$ cat src/rtl/pool1_pkg.sv
// ---------------------------------------------------------------------------
// pool1_pkg
// Shared constants and types for the pool-1 sequencer.
//   IN_W / OUT_W   : feature-map edge length before / after 2x2 pooling
//   IN_AW / OUT_AW : f2 / f3 buffer address widths
//   N_RD / N_WR    : reads and writes issued per pass
//   pool1_state_e  : sequencer FSM encoding
//   next_win_base  : top-left f2 address of the following 2x2 window
// ---------------------------------------------------------------------------
package pool1_pkg;

    localparam int unsigned IN_W   = 28;
    localparam int unsigned OUT_W  = 14;
    localparam int unsigned IN_AW  = 10;
    localparam int unsigned OUT_AW = 8;
    localparam int unsigned CNT_W  = 4;            // holds 0..OUT_W-1
    localparam int unsigned N_RD   = IN_W * IN_W;   // 784
    localparam int unsigned N_WR   = OUT_W * OUT_W; // 196

    typedef enum logic [1:0] {
        S_IDLE  = 2'd0,
        S_READ  = 2'd1,
        S_DRAIN = 2'd2,
        S_DONE  = 2'd3
    } pool1_state_e;

    // Windows step two columns right; at the end of an output row the next
    // window starts two input rows down, i.e. IN_W + 2 past the last one.
    function automatic logic [IN_AW-1:0] next_win_base(
        input logic [IN_AW-1:0] base,
        input logic             row_end
    );
        logic [IN_AW-1:0] nxt;
        if (row_end) begin
            nxt = base + IN_AW'(IN_W + 32'd2);
        end else begin
            nxt = base + IN_AW'(32'd2);
        end
        return nxt;
    endfunction

endpackage

$ cat src/rtl/pool1_addr_gen.sv
// ---------------------------------------------------------------------------
// pool1_addr_gen
// Walks the 28x28 f2 map in 2x2 windows (row-major windows, q = dy:dx inside
// a window) and produces the shared f2 read address with adders only.
//   clk, rst_n : clock, synchronous active-low reset
//   adv        : a read is issued this cycle; step to the next address
//   raddr      : current read address (0 whenever no pass is reading)
//   win_first  : current address is the first read of its window (q == 0)
//   win_last   : current address is the last read of its window (q == 3)
//   last_rd    : current address is the final read of the pass
// ---------------------------------------------------------------------------
module pool1_addr_gen
    import pool1_pkg::*;
(
    input  logic             clk,
    input  logic             rst_n,
    input  logic             adv,
    output logic [IN_AW-1:0] raddr,
    output logic             win_first,
    output logic             win_last,
    output logic             last_rd
);

    localparam logic [CNT_W-1:0] LAST_IDX = CNT_W'(OUT_W - 32'd1);

    logic [1:0]       q_r,      q_nx_s;
    logic [CNT_W-1:0] ocol_r,   ocol_nx_s;
    logic [CNT_W-1:0] orow_r,   orow_nx_s;
    logic [IN_AW-1:0] base_r,   base_nx_s;
    logic [IN_AW-1:0] raddr_r,  raddr_nx_s;
    logic             col_end_s;
    logic             last_rd_s;

    assign col_end_s = (ocol_r == LAST_IDX);
    assign last_rd_s = (q_r == 2'd3) && col_end_s && (orow_r == LAST_IDX);

    assign raddr     = raddr_r;
    assign win_first = (q_r == 2'd0);
    assign win_last  = (q_r == 2'd3);
    assign last_rd   = last_rd_s;

    // Next-address arithmetic: +1 across a pair, +IN_W-1 down to the second
    // row of the window, and a jump to the next window base after q == 3.
    always_comb begin
        q_nx_s     = q_r;
        ocol_nx_s  = ocol_r;
        orow_nx_s  = orow_r;
        base_nx_s  = base_r;
        raddr_nx_s = raddr_r;
        if (adv) begin
            q_nx_s = q_r + 2'd1;
            case (q_r)
                2'd0, 2'd2: raddr_nx_s = raddr_r + IN_AW'(32'd1);
                2'd1:       raddr_nx_s = raddr_r + IN_AW'(IN_W - 32'd1);
                2'd3: begin
                    if (last_rd_s) begin
                        // Wrap to zero so the address idles at 0 between passes.
                        ocol_nx_s  = '0;
                        orow_nx_s  = '0;
                        base_nx_s  = '0;
                        raddr_nx_s = '0;
                    end else begin
                        base_nx_s  = next_win_base(base_r, col_end_s);
                        raddr_nx_s = next_win_base(base_r, col_end_s);
                        if (col_end_s) begin
                            ocol_nx_s = '0;
                            orow_nx_s = orow_r + CNT_W'(32'd1);
                        end else begin
                            ocol_nx_s = ocol_r + CNT_W'(32'd1);
                        end
                    end
                end
                default: raddr_nx_s = raddr_r;
            endcase
        end else begin
            q_nx_s = q_r;
        end
    end

    // Counter and address registers.
    always_ff @(posedge clk) begin
        if (!rst_n) begin
            q_r     <= 2'd0;
            ocol_r  <= '0;
            orow_r  <= '0;
            base_r  <= '0;
            raddr_r <= '0;
        end else begin
            q_r     <= q_nx_s;
            ocol_r  <= ocol_nx_s;
            orow_r  <= orow_nx_s;
            base_r  <= base_nx_s;
            raddr_r <= raddr_nx_s;
        end
    end

endmodule

$ cat src/rtl/pool1_ctrl.sv
// ---------------------------------------------------------------------------
// pool1_ctrl
// Sequencer for the six-lane pool-1 datapath. One pass reads all 784 f2
// words in 2x2-window order, strobes pool1_clr on each window's first
// returned word and writes the 196 pooled results to f3.
//   clk, rst_n  : clock, synchronous active-low reset (aborts a pass)
//   pool1_start : start pulse, honoured only when idle
//   pool1_busy  : high from the first read cycle through the done cycle
//   pool1_done  : one-cycle pulse after the last f3 write
//   f2_ren      : shared f2 read enable; f2_raddr shared read address
//   pool1_clr   : window-start strobe, aligned with returned read data
//   f3_wen      : shared f3 write enable; f3_waddr shared write address
// Parameter RD_LAT (1..3): f2 buffer read latency in cycles.
// ---------------------------------------------------------------------------
module pool1_ctrl
    import pool1_pkg::*;
#(
    parameter int unsigned RD_LAT = 1
)
(
    input  logic              clk,
    input  logic              rst_n,
    input  logic              pool1_start,
    output logic              pool1_busy,
    output logic              pool1_done,
    output logic              f2_ren,
    output logic [IN_AW-1:0]  f2_raddr,
    output logic              pool1_clr,
    output logic              f3_wen,
    output logic [OUT_AW-1:0] f3_waddr
);

    localparam logic [OUT_AW-1:0] LAST_WADDR = OUT_AW'(N_WR - 32'd1);

    pool1_state_e      state_r, state_nx_s;
    logic              ren_r, busy_r, done_r;
    logic [RD_LAT-1:0] clr_sr_r;
    logic [RD_LAT:0]   wen_sr_r;
    logic [OUT_AW-1:0] wr_cnt_r, waddr_r;
    logic              win_first_s, win_last_s, last_rd_s;
    logic              first_s, last_s, wr_last_s;

    pool1_addr_gen u_addr_gen (
        .clk       (clk),
        .rst_n     (rst_n),
        .adv       (ren_r),
        .raddr     (f2_raddr),
        .win_first (win_first_s),
        .win_last  (win_last_s),
        .last_rd   (last_rd_s)
    );

    // Issue-side window flags, only meaningful while a read is going out.
    assign first_s   = ren_r & win_first_s;
    assign last_s    = ren_r & win_last_s;
    assign wr_last_s = wen_sr_r[RD_LAT] & (waddr_r == LAST_WADDR);

    assign pool1_busy = busy_r;
    assign pool1_done = done_r;
    assign f2_ren     = ren_r;
    assign pool1_clr  = clr_sr_r[RD_LAT-1];
    assign f3_wen     = wen_sr_r[RD_LAT];
    assign f3_waddr   = waddr_r;

    // Next-state logic; pool1_start is only looked at in IDLE.
    always_comb begin
        state_nx_s = state_r;
        case (state_r)
            S_IDLE: begin
                if (pool1_start) begin
                    state_nx_s = S_READ;
                end else begin
                    state_nx_s = S_IDLE;
                end
            end
            S_READ: begin
                if (last_rd_s) begin
                    state_nx_s = S_DRAIN;
                end else begin
                    state_nx_s = S_READ;
                end
            end
            S_DRAIN: begin
                if (wr_last_s) begin
                    state_nx_s = S_DONE;
                end else begin
                    state_nx_s = S_DRAIN;
                end
            end
            S_DONE:  state_nx_s = S_IDLE;
            default: state_nx_s = S_IDLE;
        endcase
    end

    // State register with status strobes registered from the next state.
    always_ff @(posedge clk) begin
        if (!rst_n) begin
            state_r <= S_IDLE;
            ren_r   <= 1'b0;
            busy_r  <= 1'b0;
            done_r  <= 1'b0;
        end else begin
            state_r <= state_nx_s;
            ren_r   <= (state_nx_s == S_READ);
            busy_r  <= (state_nx_s != S_IDLE);
            done_r  <= (state_nx_s == S_DONE);
        end
    end

    // Delay lines: clr lands RD_LAT cycles after a window's first read, wen
    // one cycle after the window's last word has been folded into d_out.
    always_ff @(posedge clk) begin
        if (!rst_n) begin
            clr_sr_r <= '0;
            wen_sr_r <= '0;
        end else begin
            clr_sr_r[0] <= first_s;
            for (int i = 1; i < int'(RD_LAT); i++) begin
                clr_sr_r[i] <= clr_sr_r[i-1];
            end
            wen_sr_r[0] <= last_s;
            for (int i = 1; i <= int'(RD_LAT); i++) begin
                wen_sr_r[i] <= wen_sr_r[i-1];
            end
        end
    end

    // Write address: loaded from the 0..195 counter in the same edge that
    // raises f3_wen, and forced to 0 otherwise.
    always_ff @(posedge clk) begin
        if (!rst_n) begin
            wr_cnt_r <= '0;
            waddr_r  <= '0;
        end else if (wen_sr_r[RD_LAT-1]) begin
            waddr_r <= wr_cnt_r;
            if (wr_cnt_r == LAST_WADDR) begin
                wr_cnt_r <= '0;
            end else begin
                wr_cnt_r <= wr_cnt_r + OUT_AW'(32'd1);
            end
        end else begin
            waddr_r <= '0;
        end
    end

endmodule

$ cat config.mk
export PLATFORM = asap7
export DESIGN_NAME = pool1_ctrl
export DESIGN_NICKNAME = d
export VERILOG_FILES = /design/src/rtl/pool1_pkg.sv /design/src/rtl/pool1_addr_gen.sv /design/src/rtl/pool1_ctrl.sv
export SDC_FILE = /design/constraint.sdc
export NUM_CORES = 1
export LEC_CHECK = 0
export BUFFER_PORTS_ARGS = -buffer_cell BUFx2_ASAP7_75t_R
export CAP_MARGIN = 15
export CORE_ASPECT_RATIO = 0.5
export CORE_UTILIZATION = 42
export CORNER = TC
export CTS_CLUSTER_SIZE = 25
export DETAILED_ROUTE_END_ITERATION = 16
export GPL_ROUTABILITY_DRIVEN = 0
export SLEW_MARGIN = 5
export SYNTH_ARGS = -nofsm -noshare
export SYNTH_HDL_FRONTEND = slang
export SYNTH_SLANG_ARGS = --single-unit
$ cat constraint.sdc
# times in ps, capacitances in fF
create_clock -name clk -period 1160 [get_ports clk]
set_clock_uncertainty 10 [all_clocks]
set_input_delay 58 -clock clk [delete_from_list [all_inputs] [get_ports clk]]
set_output_delay 58 -clock clk [all_outputs]
set_load 1 [all_outputs]
$ cat asap7_excerpts/config.mk
# Some lines of asap7/config.mk
# A value set with ?= is a default, which the design's own settings replace.
export DONT_USE_CELLS          = *x1p*_ASAP7* *xp*_ASAP7*
export DONT_USE_CELLS          += SDF* ICG*
export PLACE_DENSITY ?= 0.60
export MIN_ROUTING_LAYER       ?= M2
export MIN_CLK_ROUTING_LAYER   ?= M4
export MAX_ROUTING_LAYER       ?= M7
$ cat asap7_excerpts/tech.lef
# Some lines of asap7/lef/asap7_tech_1x_201209.lef
LAYER M1
  TYPE ROUTING ;
  DIRECTION VERTICAL ;
  PITCH 0.036 ;
  WIDTH 0.018 ;
END M1
LAYER M2
  TYPE ROUTING ;
  DIRECTION HORIZONTAL ;
  WIDTH 0.018 ;
  PITCH 0.045 0.036 ;
END M2
LAYER M3
  TYPE ROUTING ;
  DIRECTION VERTICAL ;
  PITCH 0.036 ;
  WIDTH 0.018 ;
END M3
LAYER M4
  TYPE ROUTING ;
  DIRECTION HORIZONTAL ;
  PITCH 0.048 ;
  WIDTH 0.024 ;
END M4
LAYER M5
  TYPE ROUTING ;
  DIRECTION VERTICAL ;
  PITCH 0.048 ;
  WIDTH 0.024 ;
END M5
LAYER M6
  TYPE ROUTING ;
  DIRECTION HORIZONTAL ;
  PITCH 0.064 ;
  WIDTH 0.032 ;
END M6
LAYER M7
  TYPE ROUTING ;
  DIRECTION VERTICAL ;
  PITCH 0.064 ;
  WIDTH 0.032 ;
  TYPE ROUTING ;
  DIRECTION VERTICAL ;
END M7
# Some lines of asap7/lef/asap7sc7p5t_28_R_1x_220121a.lef
SITE asap7sc7p5t
  CLASS CORE ;
  SIZE 0.054 BY 0.270 ;
END asap7sc7p5t
$ cat asap7_excerpts/setRC.tcl
# Some lines of asap7/setRC.tcl
# Resistance in kohm and capacitance in fF, per um of wire. Final timing uses extracted values instead.
set_layer_rc -layer M2 -resistance 4.62311E-02 -capacitance 1.84542E-01
set_layer_rc -layer M3 -resistance 3.63251E-02 -capacitance 1.53955E-01
set_layer_rc -layer M4 -resistance 2.03083E-02 -capacitance 1.89434E-01
set_layer_rc -layer M5 -resistance 1.93005E-02 -capacitance 1.71593E-01
set_layer_rc -layer M6 -resistance 1.18619E-02 -capacitance 1.76146E-01
set_layer_rc -layer M7 -resistance 1.25311E-02 -capacitance 1.47030E-01
set_wire_rc -signal -resistance 3.23151E-02 -capacitance 1.73323E-01
set_wire_rc -clock -resistance 5.13971E-02 -capacitance 1.44549E-01
$ cat asap7_excerpts/cells.lib
/* Excerpt of the cell library that the flow read, with its values unchanged. Cells: for some kinds
   of gate, the type with the most instances after synthesis of the first run. It also covers part
   of the worst setup path after layout of the first run. Delay tables are given for some arcs of
   that path, cut to the rows and columns near its slews and loads. Of an arc's conditions, only
   those that set its delay on the path are kept. The other tables are samples, cut to their first
   index points. Units and nominal conditions, the same in each file, are given once. Other cells,
   attributes and tables are omitted. */
/* asap7/lib/NLDM/asap7sc7p5t_INVBUF_RVT_TT_nldm_220122.lib.gz */
library (asap7sc7p5t_INVBUF_RVT_TT_nldm_211120) {
  delay_model : table_lookup;
  capacitive_load_unit (1,ff);
  leakage_power_unit : "1pW";
  time_unit : "1ps";
  voltage_unit : "1V";
  nom_temperature : 25;
  nom_voltage : 0.7;
  operating_conditions (PVT_0P7V_25C) {
    process : 1;
    temperature : 25;
    voltage : 0.7;
  }
  lu_table_template (delay_template_7x7_x1) {
    variable_1 : input_net_transition;
    variable_2 : total_output_net_capacitance;
  }
  cell (INVx1_ASAP7_75t_R) {
    area : 0.04374;
    leakage_power () {
      value : 51.1588;
    }
    pin (Y) {
      direction : output;
      function : "!A";
      max_capacitance : 46.08;
      timing () {
        related_pin : "A";
        timing_sense : negative_unate;
        timing_type : combinational;
        cell_fall (delay_template_7x7_x1) {
          index_1 ("40, 80, 160");
          index_2 ("1.44, 2.88, 5.76");
          values ( \
            "17.8226, 24.5832, 35.049", \
            "23.7179, 33.1966, 47.1425", \
            "31.2389, 44.3655, 63.7283" \
          );
        }
      }
    }
    pin (A) {
      direction : input;
      capacitance : 0.619928;
    }
  }
}
/* asap7/lib/NLDM/asap7sc7p5t_OA_RVT_TT_nldm_211120.lib.gz */
library (asap7sc7p5t_OA_RVT_TT_nldm_211120) {
  lu_table_template (delay_template_7x7_x1) {
    variable_1 : input_net_transition;
    variable_2 : total_output_net_capacitance;
  }
  cell (OAI22x1_ASAP7_75t_R) {
    area : 0.1458;
    pin (Y) {
      direction : output;
      function : "(!A1 * !A2) + (!B1 * !B2)";
      max_capacitance : 46.08;
      timing () {
        related_pin : "A1";
        timing_sense : negative_unate;
        timing_type : combinational;
        when : "(!A2 * B1 * !B2)";
        cell_rise (delay_template_7x7_x1) {
          index_1 ("10, 20, 40");
          index_2 ("1.44, 2.88");
          values ( \
            "14.5339, 20.3517", \
            "17.0877, 22.938", \
            "21.009, 27.8282" \
          );
        }
      }
    }
    pin (A1) {
      direction : input;
      capacitance : 1.07027;
    }
    pin (A2) {
      direction : input;
      capacitance : 1.2082;
    }
    pin (B1) {
      direction : input;
      capacitance : 0.978748;
    }
    pin (B2) {
      direction : input;
      capacitance : 1.12179;
    }
  }
}
/* asap7/lib/NLDM/asap7sc7p5t_SEQ_RVT_TT_nldm_220123.lib */
library (asap7sc7p5t_SEQ_RVT_TT_nldm_220123) {
  power_lut_template (passive_power_template_7x1) {
    variable_1 : input_transition_time;
  }
  cell (DFFHQNx1_ASAP7_75t_R) {
    area : 0.2916;
    leakage_power () {
      value : 229.737;
    }
    pin (QN) {
      direction : output;
      function : "IQN";
      max_capacitance : 46.08;
    }
    pin (CLK) {
      direction : input;
      capacitance : 0.474736;
      internal_power () {
        when : "(!D * !QN)";
        fall_power (passive_power_template_7x1) {
          index_1 ("5, 10");
          values ( \
            "0.573837, 0.570405" \
          );
        }
      }
    }
    pin (D) {
      direction : input;
      capacitance : 0.558822;
    }
    ff (IQN,IQNN) {
      clocked_on : "CLK";
      next_state : "!D";
    }
  }
}
/* asap7/lib/NLDM/asap7sc7p5t_SIMPLE_RVT_TT_nldm_211120.lib.gz */
library (asap7sc7p5t_SIMPLE_RVT_TT_nldm_211120) {
  lu_table_template (delay_template_7x7_x1) {
    variable_1 : input_net_transition;
    variable_2 : total_output_net_capacitance;
  }
  power_lut_template (power_template_7x7_x1) {
    variable_1 : input_transition_time;
    variable_2 : total_output_net_capacitance;
  }
  cell (AND2x2_ASAP7_75t_R) {
    area : 0.08748;
    pin (Y) {
      direction : output;
      function : "(A * B)";
      max_capacitance : 92.16;
      timing () {
        related_pin : "B";
        timing_sense : positive_unate;
        timing_type : combinational;
        cell_fall (delay_template_7x7_x1) {
          index_1 ("40, 80");
          index_2 ("1.44, 2.88, 5.76");
          values ( \
            "30.8326, 34.0313, 39.3245", \
            "39.9316, 43.3393, 48.9381" \
          );
        }
      }
    }
    pin (A) {
      direction : input;
      capacitance : 0.483326;
    }
    pin (B) {
      direction : input;
      capacitance : 0.526322;
    }
  }
  cell (FAx1_ASAP7_75t_R) {
    area : 0.20412;
    pin (CON) {
      direction : output;
      function : "(!A * !B) + (!A * !CI) + (!B * !CI)";
      max_capacitance : 46.08;
      timing () {
        related_pin : "CI";
        timing_sense : negative_unate;
        timing_type : combinational;
        when : "(A * !B)";
        cell_fall (delay_template_7x7_x1) {
          index_1 ("40, 80");
          index_2 ("1.44, 2.88");
          values ( \
            "29.6789, 38.1638", \
            "38.7484, 50.0536" \
          );
        }
      }
    }
    pin (SN) {
      direction : output;
      function : "(A * B * !CI) + (A * !B * CI) + (!A * B * CI) + (!A * !B * !CI)";
      max_capacitance : 46.08;
    }
    pin (A) {
      direction : input;
      capacitance : 1.82696;
    }
    pin (B) {
      direction : input;
      capacitance : 1.99671;
    }
    pin (CI) {
      direction : input;
      capacitance : 1.49446;
    }
  }
  cell (OR3x1_ASAP7_75t_R) {
    area : 0.08748;
    leakage_power () {
      value : 98.7865;
    }
    pin (Y) {
      direction : output;
      function : "(A) + (B) + (C)";
      max_capacitance : 46.08;
      internal_power () {
        related_pin : "C";
        rise_power (power_template_7x7_x1) {
          index_1 ("5, 10, 20");
          index_2 ("0.72, 1.44");
          values ( \
            "0.0965984, 0.10064", \
            "0.0930368, 0.0970033", \
            "0.0893297, 0.0924312" \
          );
        }
      }
    }
    pin (A) {
      direction : input;
      capacitance : 0.591509;
    }
    pin (B) {
      direction : input;
      capacitance : 0.553062;
    }
    pin (C) {
      direction : input;
      capacitance : 0.553348;
    }
  }
  cell (OR4x1_ASAP7_75t_R) {
    area : 0.10206;
    pin (Y) {
      direction : output;
      function : "(A) + (B) + (C) + (D)";
      max_capacitance : 46.08;
      timing () {
        related_pin : "D";
        timing_sense : positive_unate;
        timing_type : combinational;
        cell_fall (delay_template_7x7_x1) {
          index_1 ("5, 10, 20, 40");
          index_2 ("0.72, 1.44, 2.88");
          values ( \
            "36.674, 40.7448, 47.3437", \
            "37.6846, 41.7428, 48.3407", \
            "39.549, 43.6281, 50.2253", \
            "42.9612, 47.0284, 53.5922" \
          );
        }
      }
    }
    pin (A) {
      direction : input;
      capacitance : 0.596175;
    }
    pin (B) {
      direction : input;
      capacitance : 0.551855;
    }
    pin (C) {
      direction : input;
      capacitance : 0.547777;
    }
    pin (D) {
      direction : input;
      capacitance : 0.567232;
    }
  }
  cell (XNOR2x2_ASAP7_75t_R) {
    area : 0.16038;
    pin (Y) {
      direction : output;
      function : "(A * B) + (!A * !B)";
      max_capacitance : 92.16;
      timing () {
        related_pin : "B";
        timing_sense : negative_unate;
        timing_type : combinational;
        when : "!A";
        cell_fall (delay_template_7x7_x1) {
          index_1 ("20, 40");
          index_2 ("1.44, 2.88, 5.76");
          values ( \
            "38.2382, 41.883, 47.8217", \
            "42.1618, 45.8018, 51.7357" \
          );
        }
      }
    }
    pin (A) {
      direction : input;
      capacitance : 0.972655;
    }
    pin (B) {
      direction : input;
      capacitance : 0.940348;
    }
  }
}
# == After elaboration in Yosys (flattened, before gate mapping) ==
# Cells that the tools add are included.
# Widths: inputs -> output; s select.
# word_totals
input_bits,3
regBits,54
out_inout_bits,23
# op_classes
mux,12
bitwise,3
n_reduce_logical,10
n_eq_ne,12
add_sub_neg,8
# op_table
cell,n
$pmux 10 s3,1
$add 10x5->10 const B,2
$mux 10,2
$eq 8x8->1 const B,2
$mux 4,4
$add 10x1->10 const B,1
$add 10x2->10 const B,1
$eq 2x2->1 const B,5
$add 4x1->4 const B,2
$add 8x1->8 const B,1
$eq 4x4->1 const B,2
$mux 8,1
$pmux 2 s4,1
$eq 2x1->1 const B,3
$logic_not 2->1,2
$reduce_and 2->1,2
$reduce_bool 2->1,2
$and 1x1->1,3
$reduce_and 3->1,1
$add 2x1->2 const B,1
$logic_and 1x1->1,2
$mux 1,2
$mux 2,1
$reduce_or 2->1,1

# == Depth between registers and ports, before layout ==
# Gate-level depths: netlist of the first run.
# logic_depth
word_depth,6
depth_mapped,11
mapped_depth_nobuf,10

# == By module ==
# From an unflattened synthesis of the first run, not the netlist that was laid out.
# hier_totals
hier_cells,322
area_unflattened_um2,40.357
# by_module_without_submodules
mod,area_each_um2,cells_each,instances
pool1_addr_gen,27.833,229,1
pool1_ctrl,12.524,93,1

# == Worst setup path before layout of the first run ==
# OpenSTA, ideal clock, no wires.
# synth_timing
path_type,flip-flop to flip-flop
startpoint,register u_addr_gen.ocol_r[1]
endpoint,register u_addr_gen.raddr_r[7] (netlist: u_addr_gen.raddr[7])
setup_ps,6.8
path_buffers,1
stages_incl_launch_ff,12
slack_ps,752.4
t_arrival_ps,390.8
required_time_ps,1143.2
cell_sequence,DFFHQNx1 > INVx1 > OR3x1 > BUFx6f > INVx2 > FAx1 > AND2x2 > OR4x1 > OAI22x1 > XNOR2x2 > OA211x2 > OA211x2
# synth_between
elab_chain_cells,5
elab_cells_between_ends,6
cone_classes,1 x eq/ne; 3 x mux; 2 x reduce/logical
# synth_rtl
element,line,text
from (decl),pool1_addr_gen.sv:27,"logic [CNT_W-1:0] ocol_r, ocol_nx_s;"
from (signal assigned),pool1_addr_gen.sv:90,ocol_r <= ocol_nx_s;
$eq 4x4->1 (*),pool1_addr_gen.sv:34,assign col_end_s = (ocol_r == LAST_IDX);
$logic_and 1x1->1 (2 in series),pool1_addr_gen.sv:35,assign last_rd_s = (q_r == 2'd3) && col_end_s && (orow_r == LAST_IDX);
$mux 10 (*),pool1_addr_gen.sv:56,if (last_rd_s) begin
$pmux 10 s3 (*),pool1_addr_gen.sv:52,case (q_r)
to (signal assigned),pool1_addr_gen.sv:93,raddr_r <= raddr_nx_s;
to (decl),pool1_addr_gen.sv:30,"logic [IN_AW-1:0] raddr_r, raddr_nx_s;"
# Every way passes the cells marked *; elsewhere a longest branch is shown, timed or not.
# A chain may end at the register's enable or synchronous reset.

# == Worst setup path in the final report of the first run ==
# Same ends and word-level chain as after synthesis.

# == Use of the excerpt's cells after synthesis of the first run ==
# synth_cell_usage
cell,n,area_um2
DFFHQNx1,54,15.746
INVx1,45,1.968
OR3x1,24,2.100
AND2x2,16,1.400
OR4x1,8,0.816
XNOR2x2,6,0.962
FAx1,3,0.612
OAI22x1,1,0.146
types not in the excerpt (30),161,16.898
all cells,318,40.649

# == Worst setup path after layout of the first run, arc by arc ==
# Loads are pin plus wire capacitance. Wire resistance can move a delay away from a plain table lookup.
# layout_path_start
path_type,flip-flop to flip-flop
launch_clock_arrival_ps,60.3
# layout_path_arcs
cell,pins,edges,wire_delay_in_ps,input_slew_ps,load_cap_fF,cell_delay_ps,out_arrival_ps
DFFHQNx1,CLK->QN,rise->rise,0.0,31.9,3.66,71.4,131.7
INVx1,A->Y,rise->fall,0.2,44.5,3.57,28.0,160.0
OR3x1,B->Y,fall->fall,0.2,34.1,6.34,55.5,215.6
INVx2,A->Y,fall->rise,0.7,51.8,7.83,35.2,251.6
FAx1,CI->CON,rise->fall,0.6,46.0,2.16,35.4,287.6
AND2x2,B->Y,fall->fall,0.2,44.6,1.99,33.1,320.8
OR4x1,D->Y,fall->fall,0.1,12.8,1.92,44.3,365.3
OAI22x1,A1->Y,fall->rise,0.3,23.8,2.54,22.4,387.9
XNOR2x2,B->Y,rise->fall,0.3,34.3,0.60,38.9,427.1
OA211x2,A2->Y,fall->fall,0.1,9.4,0.55,30.3,457.4
OA211x2,C->Y,fall->fall,0.0,13.2,0.71,37.7,495.1
# layout_path_end
t_arrival_ps,495.2
required_time_ps,1206.2
slack_ps,711.0

==> summary.md, run 1 <==
| Metric | Value |
|---|---|
| Die Span Y | `~9 um` |
| Row cnt | `25` |
| Cells after synthesis | `318` |
| Data required, critical path | `around 1200 ps` |
| Setup slack, reg-to-reg | `around 710 ps` |
| Core footprint | `93.7 um^2` |
| M4 routed WL | `slightly above 60 um` |
| Initial Utilization | `a little over two fifths` |
| Status | `complete, no violations` |
| HPWL after detailed placement | `~530 um` |
| Clock-pin slew on the worst setup and hold paths | `roughly 32 ps` |
| LEAKAGE | `between 0.04 and 0.05 uW` |
| Resized cells post-CTS | `0` |
| Synth area leader | `DFFHQNx1` |
| Io pins | `26` |
| Post-Route WL | `approximately 720 um` |
| R2r worst-path depth | `10` |
| Share of layout cells above drive strength 1 | `roughly 30%` |
| Sink Count | `54` |
| Post-synthesis sequential area ratio | `38.7%` |
| Layout Area Growth over Synthesis | `6.99%` |
| DR iter-0 viols | `just over 80` |
| Most used DFF post-synth | `DFFHQNx1` |
| Vias per cell | `6.86` |
| Setup TNS | `0 ps` |
| Most frequent cell after synthesis | `DFFHQNx1` |
| DR WL/cell | `1.86 um` |
| Post-synth top area share | `38.7%` |
| CP Capture Type | `flop` |
| Post-Syn Area | `40.6 um^2` |
| First-pass GRT wire length | `~1200 um` |
| Post-CTS Setup Bufs | `0` |
| Largest net degree at the start of global routing | `39` |
| Syn_nets | `~320` |
| Top post-synthesis cells by count | `54 x DFFHQNx1, 45 x INVx1, 24 x OR3x1` |
| Kind of critical path | `flop to flop` |
| Fin crit share | `between 30% and 40%` |
| Antenna diodes | `0` |
| Critical R2R Launch | `u_addr_gen.ocol_r[1]` |
| Worst hold path class | `input port to flop` |
| Max IR drop VDD | `0.688 mV` |
| Routed via count | `2663` |
| Root Driver | `BUFx4` |
| Clock buffer depth | `2` |
| Setup crit end | `u_addr_gen.raddr[7]` |
| DRC | `0` |
| RSZ-0062 raised after global routing | `false` |
| DR top layer | `M5` |
| Clock latency on the worst-skew pair | `between 60 and 70 ps` |
| PwrDens | `around 2200 nW/um^2` |
| Crit Path Max Fanout | `8` |
| R2R Path End | `u_addr_gen.raddr[7]` |
| Vias in the first global route | `between 2000 and 2500` |
| Synth cell types | `38` |
| Port bufs | `25` |
| Fmax achieved | `roughly 2200 MHz` |
| TritonCTS clock tree | `built` |
| CTS buffer count | `5` |
| Final Hold Slack | `around 21 ps` |
| M3 WL | `325 um` |
| Area contributors post-synth | `DFFHQNx1 39%, OR3x1 5.2%, AND3x1 4.9%, INVx1 4.8%, OA21x2 4.5%` |
| Final setup violation count | `0` |
| Final design utilization | `46.4%` |
| Critical Path Source | `u_addr_gen.ocol_r[1]` |
| H-tree Lvls | `2` |
| Die Area | `~140 um^2` |
| Max-slew headroom | `between 50% and 60%` |
| Hold-fix buffers at CTS | `0` |
| Post-synth ARST share | `0%` |
| Net count, final | `about 340` |
| Syn Area/Cell | `approximately 0.13 um^2` |
| Crit path launch type | `flop` |
| Detailed Routing Iterations Pass 1 | `3` |
| Final ANT Viol Nets | `0` |
| Synthesis Warnings | `1` |
| CP arrival | `about 500 ps` |
| Slew Viols, Final | `0` |
| Fin. Hold Viols | `0` |
| #FFs+latches synth | `54` |
| Period minus WS final | `between 400 and 500 ps` |
| Die X | `15.9 um` |
| Actual slew at the worst max-slew pin | `around 150 ps` |
| Routed M2 length | `approximately 330 um` |
| Max Cap Viol | `0` |
| Grt ovf | `0` |
| GRT Util Overall | `between 6 and 7%` |
[power breakdown]
group	internal, uW	switching (uW)
Clock	12.9	18.2
Sequential	56.0	1.57
Combinational	3.90	4.14
Total	72.8	23.9
[area by class of cell]
type | instances | area (um^2)
Clock inverter | 1 | 0.102
Clock buffer | 7 | 0.787
Sequential cell | 54 | 15.7
Fill cell | 485 | 50.2
Timing Repair Buffer | 25 | 1.82
Multi-Input combinational cell | 205 | 21.5
Inverter | 46 | 2.03
Tap cell | 50 | 1.46
[worst min-delay path by stage]
stage	from	to	slack [ps]	depth (start not counted)
floorplan	u_addr_gen.base_r[0]	u_addr_gen.base_r[0]	47	2
global placement	u_addr_gen.base_r[0]	u_addr_gen.base_r[0]	50	2
detailed placement	u_addr_gen.base_r[0]	u_addr_gen.base_r[0]	51	2
CTS	pool1_start	f2_ren	22	4
global route	pool1_start	f2_ren	20	4
finish	pool1_start	f2_ren	21	4
[state kept, by name, summed over array words and instances, names as in the netlist]
register	count
wr_cnt_r	8
u_addr_gen.ocol_r	4
u_addr_gen.raddr	10
pool1_clr	1
u_addr_gen.base_r	10
u_addr_gen.orow_r	4
f2_ren	1
f3_waddr	8
pool1_done	1
pool1_busy	1
wen_sr_r	2
u_addr_gen.q_r	2
state_r	2
[cell families after synthesis]
kind of cell	count (synthesis)	share of synthesized area, %
buffers and inverters	59	8.25
adders and majority gates	3	1.51
DFF	54	38.7
xor gates and xnor gates	10	3.98
and+or+nand+nor	127	28.9
AOI/OAI and AO/OA	65	18.7
[worst max-delay path: stages, from the launching register on]
cell	delay [ps]
DFFHQNx1	71
INVx1	28
OR3x1	56
INVx2	35
FAx1	35
AND2x2	33
OR4x1	44
OAI22x1	22
XNOR2x2	39
OA211x2	30
OA211x2	38
[per-stage QoR]
step	instance area, um^2	cells	setup WS [ps]	total power, uW
floorplan	40.6	318	752	67.4
global placement	42.6	380	730	68.1
detailed placement	42.6	380	723	68.2
CTS	43.5	388	717	97.2
global route	43.5	388	699	99.1
finish	43.5	388	711	96.7
[layout by cell type, fill, tap and decap left out, drive strengths merged, types with 2 or more instances in the layout]
master,n
OR4,8
AOI21,3
AND3,23
FA,3
NAND3,2
NOR3,2
OAI21,9
NOR2,20
OA21,18
AND4,3
OR2,11
XNOR2,6
OA211,6
XOR2,4
OR5,2
DFFHQN,54
NAND2,15
AO21,16
INV,47
BUF,32
OA31,3
OR3,24
AND2,17
AO221,4
[routing by layer]
metal | up-vias | GRT usage (%)
M5 | 0 | 1.00
M3 | 116 | 12.0
M2 | 1442 | 15.7
M4 | 11 | 2.84
M6 | 0 | 0
M1 | 1094 | -
M7 | - | 0
Power figures use the tool's default switching activity.
==> run 2: changes to the inputs <==
--- a/config.mk
+++ b/config.mk
@@ -5,6 +5,7 @@
 export SDC_FILE = /design/constraint.sdc
 export NUM_CORES = 1
 export LEC_CHECK = 0
+export ABC_AREA = 1
 export BUFFER_PORTS_ARGS = -buffer_cell BUFx2_ASAP7_75t_R
 export CAP_MARGIN = 15
 export CORE_ASPECT_RATIO = 0.5
==> constraint.sdc (replaced) <==
# times in ps, capacitances in fF
create_clock -name clk -period 420 [get_ports clk]
set_clock_uncertainty 10 [all_clocks]
set_input_delay 21 -clock clk [delete_from_list [all_inputs] [get_ports clk]]
set_output_delay 21 -clock clk [all_outputs]
set_load 1 [all_outputs]
==> run 2 against run 1 <==
Global-route usage fell by 0.086 points. Critical path depth rose by 2. Synthesized cell count rose by 5.3%. Flip-flop and latch count did not move. Final area rose by 1.9%. Combinational power rose to 3.4 times the previous value.
==> summary.md, run 2 <==
| Metric | Value |
|---|---|
| Status | `complete, no violations` |
| Final Instance Area | `44.3 um^2 (+1.9%)` |
| Post-CTS Setup Bufs | `0 (unchanged)` |
| Most used DFF post-synth | `DFFHQNx1` |
| Port bufs | `25 (unchanged)` |
| Most frequent cell after synthesis | `INVx1` |
| Die Area | `143 um^2 (about the same)` |
| Overall power | `258 uW (+170%)` |
| Initial Utilization | `43.4% (about the same)` |
| Setup TNS | `0 ps (unchanged)` |
| Post-Route WL | `692 um (-4.3%)` |
| Synthesis Warnings | `1 (unchanged)` |
| Antenna diodes | `0 (unchanged)` |
| Crit Path Max Fanout | `6 (-2)` |
| Clock latency on the worst-skew pair | `60 ps (about the same)` |
| Fin. Hold Viols | `0 (unchanged)` |
| Commonest non-fill, non-tap cells in the layout | `64 x INVx1, 54 x DFFHQNx1, 27 x NOR2x1, 27 x NAND2x1` |
| Routed via count | `2708 (+1.7%)` |
| M4 routed WL | `43 um (-30%)` |
| Routed M2 length | `296 um (-9.8%)` |
| Slew Viols, Final | `0 (unchanged)` |
| Top post-synthesis cells by count | `64 x INVx1, 54 x DFFHQNx1, 27 x NAND2x1, 27 x NOR2x1, 26 x AND3x1` |
| LEAKAGE | `0.0398 uW (-2.3%)` |
| Core footprint | `93.7 um^2 (unchanged)` |
| HPWL after detailed placement | `538 um (+0.94%)` |
| Setup ws final | `85.1 ps (-626 ps)` |
| CTS buffer count | `5 (unchanged)` |
| First-pass GRT wire length | `1170 um (about the same)` |
| RSZ-0062 raised after global routing | `false` |
| DR iter-0 viols | `32 (-60%)` |
| PwrDens | `5830 nW/um^2 (+160%)` |
| Max Cap Viol | `0 (unchanged)` |
| Crit path launch type | `flop` |
| Die Span Y | `8.96 um (about the same)` |
| Syn Area/Cell | `0.121 um^2 (-5.0%)` |
| Most frequent standard cell in the layout excluding fill and tap cells | `INVx1` |
| Layout Area Growth over Synthesis | `9.00%` |
| Worst slack at placement | `86.3 ps (-637 ps)` |
| Vias per cell | `6.56 (-4.5%)` |
| Sink Count | `54 (unchanged)` |
| Fillers | `489 (+0.82%)` |
| Clock-pin slew on the worst setup and hold paths | `30 ps (-2 ps)` |
| #FFs+latches synth | `54 (unchanged)` |
| CP arrival | `372 ps (-123 ps)` |
| Net count, final | `369 (+7.6%)` |
| Area of placed instances | `43.6 um^2 (+2.3%)` |
| Fin crit share | `79.7% (+41 points)` |
| Data required, critical path | `457 ps (-749 ps)` |
| TritonCTS clock tree | `built` |
| Post-synth ARST share | `0% (unchanged)` |
| H-tree Lvls | `2 (unchanged)` |
| Cells after synthesis | `335 (+5.3%)` |
| Max IR drop VDD | `1.77 mV (+160%)` |
| GRT Util Overall | `6.39% (-0.086 points)` |
| Synth cell types | `32 (-16%)` |
| DR WL/cell | `1.68 um (-10%)` |
| Worst hold path class | `input port to flop` |
| Share of layout cells above drive strength 1 | `22.3% (-7.9 points)` |
| Post-Syn Area | `40.7 um^2 (about the same)` |
| Die X | `15.9 um (about the same)` |
| Row cnt | `25 (unchanged)` |
| Post-synthesis sequential area ratio | `38.7% (about the same)` |
| Detailed Routing Iterations Pass 1 | `2 (-1)` |
| Actual slew at the worst max-slew pin | `113 ps (-38.1 ps)` |
| Fmax achieved | `2990 MHz (+34%)` |
| Final ANT Viol Nets | `0 (unchanged)` |
| Syn_nets | `341 (+5.2%)` |
| Root Driver | `BUFx4` |
| Grt ovf | `0 (unchanged)` |
| Clock buffer depth | `2 (unchanged)` |
| Post-synth top area share | `38.7% (about the same)` |
| Vias in the first global route | `2574 (+4.4%)` |
| CP Capture Type | `flop` |
| Io pins | `26 (unchanged)` |
| M3 WL | `336 um (+3.4%)` |
| DRC | `0 (unchanged)` |
| Max-slew headroom | `64.6% (+12 points)` |
| Final setup violation count | `0 (unchanged)` |
| Synth area leader | `DFFHQNx1` |
| Area contributors post-synth | `DFFHQNx1 39%, INVx1 6.9%, AOI21x1 6.3%, NAND2x1 5.8%, NOR2x1 5.8%` |
| Period minus WS final | `335 ps (-114 ps)` |
| Kind of critical path | `flop to flop` |
| Largest net degree at the start of global routing | `32 (-18%)` |
-- run 2: changes by cell type in the layout (fill, tap and decap cells not counted), sizes merged, moves of 4 or more --
| cell | change |
|---|---|
| NOR2 | +9 |
| AND2 | -6 |
| XNOR2 | -4 |
| OA211 | -4 |
| AO21 | +6 |
| AOI21 | +19 |
| OR4 | -6 |
| OR2 | -10 |
| NAND2 | +14 |
| AO221 | -4 |
| OR3 | -15 |
| INV | +23 |
-- run 2: final cells by class --
cell class	count	area, um^2	share of cell area, %
multi-input combinational	204	21.2	47.7
sequential	54	15.7	35.5
inverter	68	3.05	6.87
timing repair buffer	30	2.25	5.06
tap	50	1.46	3.29
clock buffer	5	0.510	1.15
clock inverter	2	0.175	0.395
-- run 2: report_power, final --
part           total, uW  internal [uW]  switching (uW)
logic               27.3           11.6            15.6
clock network       73.7           24.4            49.3
registers            157            155            2.77
total                258            191            67.7
-- run 2: worst max-delay path: stages (launching register included) --
cell and delay [ps]:
DFFHQNx1 68, INVx2 20, NAND2x2 18, NOR2x2 26, FAx1 42, INVx1 19
NAND3x1 21, OAI21x1 20, NAND2x1 21, NAND2x1 13, AOI21x1 17, OAI21x1 13
NOR2x1 13
-- run 2: cells by family after synthesis --
family                   count (synthesis)  synth area share, %
AO/OA/AOI/OAI                           75                 19.8
XOR/XNOR                                 7                 2.83
AND/OR/NAND/NOR                        119                 27.8
buffers and inverters                   77                 9.28
flip-flops                              54                 38.7
adder cells (fa/ha/maj)                  3                 1.51
-- run 2: path summary, 6_finish.rpt --
kind	slack [ps]	cells after the start	start	to
hold reg to reg	54	2	wr_cnt_r[4]	wr_cnt_r[4]
setup reg to reg	85	12	u_addr_gen.ocol_r[0]	u_addr_gen.raddr[8]
setup / recovery	85	12	u_addr_gen.ocol_r[0]	u_addr_gen.raddr[8]
hold / removal	7	3	rst_n	u_addr_gen.raddr[8]
-- run 2: per-stage QoR --
step,hold WS [ps],utilization [%],cells
after floorplan,33.0,-,335
after global routing,11.5,47.3,413
final,6.95,47.3,413
after detailed placement,53.8,46.5,405
after CTS,7.85,47.3,413
after global placement,54.1,46.5,405
-- run 2: metal layers --
metal	GRT usage [%]	share of wire [%]	vias to the layer above
M7	0	0	-
M6	0	0	0
M5	1.46	2.2	0
M4	2.02	6.2	26
M3	12.9	49	109
M2	14.6	43	1461
M1	-	-	1112
-- run 2: timing repair --
action / CTS / global route
endpoints found under the hold margin: 1 / 0
hold buffers: 1 / 0
gates resized for setup: 0 / 0
==> run 3: changes to the inputs <==
--- a/config.mk
+++ b/config.mk
@@ -5,7 +5,7 @@
 export SDC_FILE = /design/constraint.sdc
 export NUM_CORES = 1
 export LEC_CHECK = 0
-export ABC_AREA = 1
+export ABC_AREA = 0
 export BUFFER_PORTS_ARGS = -buffer_cell BUFx2_ASAP7_75t_R
 export CAP_MARGIN = 15
 export CORE_ASPECT_RATIO = 0.5
==> constraint.sdc (replaced) <==
# times in ps, capacitances in fF
create_clock -name clk -period 330 [get_ports clk]
set_clock_uncertainty 10 [all_clocks]
set_input_delay 16.5 -clock clk [delete_from_list [all_inputs] [get_ports clk]]
set_output_delay 16.5 -clock clk [all_outputs]
set_load 1 [all_outputs]
==> run 3 against run 2 <==
The flow now finishes with violations (negative setup slack). Clock power increased by 29%. Sequential share of layout area decreased by 1.4 points. Core utilization increased by 2.0 points. Via count increased by 5.7%. Worst setup slack got worse by 130 ps. Total power increased by 29%.
==> summary.md, run 3 (synthesis results as in run 1) <==
| Metric | Value |
|---|---|
| M4 routed WL | `63 um (+47%)` |
| Crit path launch type | `flop` |
| DR WL/cell | `1.79 um (+7.0%)` |
| Core footprint | `93.7 um^2 (unchanged)` |
| CP arrival | `418 ps (+46 ps)` |
| Failing checks | `negative setup slack` |
| Clock buffer depth | `2 (unchanged)` |
| Fin. Hold Viols | `0 (unchanged)` |
| RSZ-0062 raised after global routing | `true` |
| CP Capture Type | `flop` |
| Vias in the first global route | `2609 (+1.4%)` |
| Fmax achieved | `2690 MHz (-9.8%)` |
| Period minus WS final | `371 ps (+36.5 ps)` |
| R2r worst-path depth | `10 (-2)` |
| Final design utilization | `49.3% (+2.0 points)` |
| DRC | `0 (unchanged)` |
| Fin crit share | `113% (+33 points)` |
| Port bufs | `25 (unchanged)` |
| Post-Layout Cell Count | `419 (+1.5%)` |
| Actual slew at the worst max-slew pin | `87.5 ps (-25.9 ps)` |
| Most frequent standard cell in the layout excluding fill and tap cells | `DFFHQNx1` |
| GRT Util Overall | `6.72% (+0.33 points)` |
| Max IR drop VDD | `2.05 mV (+16%)` |
| Share of layout cells above drive strength 1 | `36.9% (+15 points)` |
| Switching portion of total power | `24.7% (-1.5 points)` |
| Worst hold path class | `input port to flop` |
| First-pass GRT wire length | `1220 um (+4.3%)` |
| Grt ovf | `0 (unchanged)` |
| Clock latency on the worst-skew pair | `59 ps (about the same)` |
| CTS buffer count | `5 (unchanged)` |
| Die Area | `143 um^2 (about the same)` |
| Crit Path Max Fanout | `3 (-3)` |
| Setup TNS | `-240 ps (-240 ps)` |
| Io pins | `26 (unchanged)` |
| LEAKAGE | `0.0465 uW (+17%)` |
| Largest net degree at the start of global routing | `25 (-22%)` |
| Final setup violation count | `8 (+8)` |
| Die Span Y | `8.96 um (about the same)` |
| Setup ws final | `-41.4 ps (-126 ps)` |
| Data required, critical path | `376 ps (-81 ps)` |
| Root Driver | `BUFx4` |
| Net count, final | `374 (+1.4%)` |
| Setup crit end | `u_addr_gen.raddr[7]` |
| Clock-pin slew on the worst setup and hold paths | `29 ps (about the same)` |
| Routed M2 length | `340 um (+15%)` |
| Fillers | `485 (-0.82%)` |
| Die X | `15.9 um (about the same)` |
| Placed Cells | `406 (+0.25%)` |
| H-tree Lvls | `2 (unchanged)` |
| Switch Pwr | `82.4 uW (+22%)` |
| TritonCTS clock tree | `built` |
| Final ANT Viol Nets | `0 (unchanged)` |
| PwrDens | `7210 nW/um^2 (+24%)` |
| Final Hold Slack | `1.25 ps (-5.71 ps)` |
| Status | `finished with violations` |
| DR iter-0 viols | `78 (+140%)` |
| Antenna diodes | `0 (unchanged)` |
| Internal power | `251 uW (+32%)` |
| Layout Area Growth over Synthesis | `13.7%` |
| Detailed Routing Iterations Pass 1 | `4 (+2)` |
| M3 WL | `338 um (+0.60%)` |
| Post-Route WL | `751 um (+8.5%)` |
| Slew Viols, Final | `0 (unchanged)` |
| Setup slack, reg-to-reg | `-41 ps (-126 ps)` |
| Max Cap Viol | `0 (unchanged)` |
| Kind of critical path | `flop to flop` |
| Sequential power share | `59.9% (-1.0 points)` |
| Clk pwr share | `28.6% (about the same)` |
| Max-slew headroom | `72.7% (+8.1 points)` |
| R2R Path End | `u_addr_gen.raddr[7]` |
| Sink Count | `54 (unchanged)` |
| Routed via count | `2863 (+5.7%)` |
| Critical R2R Launch | `u_addr_gen.ocol_r[3]` |
| Worst slack at placement | `-45.7 ps (-132 ps)` |
| HPWL after detailed placement | `580 um (+7.8%)` |
| Vias per cell | `6.83 (+4.2%)` |
| Initial Utilization | `43.4% (about the same)` |
| Critical Path Source | `u_addr_gen.ocol_r[3]` |
| Logic pwr share | `11.5% (+0.9 points)` |
| Row cnt | `25 (unchanged)` |
| Commonest non-fill, non-tap cells in the layout | `54 x DFFHQNx1, 43 x INVx1, 29 x BUFx2, 29 x BUFx3` |
==> run 3: changes by cell type in the layout (fill, tap and decap cells not counted), moves of 4 or more <==
cell / delta
AND2x2: +5
AO21x1: -6
AO221x1: +4
AOI21x1: -19
BUFx3: +25
INVx1: -21
NAND2x1: -13
NOR2x1: -7
OA211x2: +4
OR2x2: +10
OR3x1: +14
OR4x1: +6
XNOR2x2: +4
==> run 3: final cells by class <==
cell class              count  area (um^2)  share of cell area [%]
clock buffers               7        0.656                    1.42
clock inverters             1       0.0729                   0.158
inverters                  46         2.14                    4.64
multi-input cells         205         21.6                    46.8
flip-flops and latches     54         15.7                    34.1
well taps                  50         1.46                    3.16
repair buffers             56         4.51                    9.75
==> run 3: metrics by stage <==
step	power (uW)	area (um^2)
after CTS	334	46.0
after floorplan	238	40.9
after global routing	343	46.2
after detailed placement	245	45.1
final	333	46.2
after global placement	245	45.1
==> run 3: power groups by stage <==
stage	sequential, uW	clock, uW	combinational [uW]
after global routing	200	103	40.1
after global placement	208	0	36.7
after floorplan	209	0	29.3
after CTS	200	97.0	37.6
after detailed placement	208	0	37.1
final	200	95.4	38.2
==> run 3: per-layer routing <==
layer  vias up  track usage, %  part of all wire, %
M1        1156               -                    -
M3         127            12.4                   45
M4          15            2.47                  8.4
M2        1565            16.6                   45
M7           -               0                    0
M5           0            1.15                  1.2
M6           0               0                    0
==> run 3: worst min path at each step <==
stage | start | slack [ps] | cells after the start | to
2_1_floorplan | rst_n | 20 | 2 | u_addr_gen.raddr[2]
4_1_cts | pool1_start | 0.7 | 5 | f2_ren
3_5_place_dp | u_addr_gen.base_r[0] | 50 | 2 | u_addr_gen.base_r[0]
5_1_grt | pool1_start | 0.7 | 5 | f2_ren
6_report | pool1_start | 1 | 5 | f2_ren
3_3_place_gp | pool1_start | 49 | 4 | f2_ren
==> run 3: worst max-delay path, cell delays in order, from the launching register on <==
cell and delay, ps:
DFFHQNx1 58, OR2x2 28, OR3x2 41, INVx6 11, FAx1 23, AND2x2 31, OR4x1 42, OAI22x1 20
XNOR2x2 38, OA211x2 30, OA211x2 36
==> run 3: timing repair <==
action                                 CTS  global route
pin swaps                               10             8
hold buffers                             2             0
gates resized for setup                  0             1
setup buffers                            1             2
setup endpoints to repair                8            11
endpoints found under the hold margin   11             0
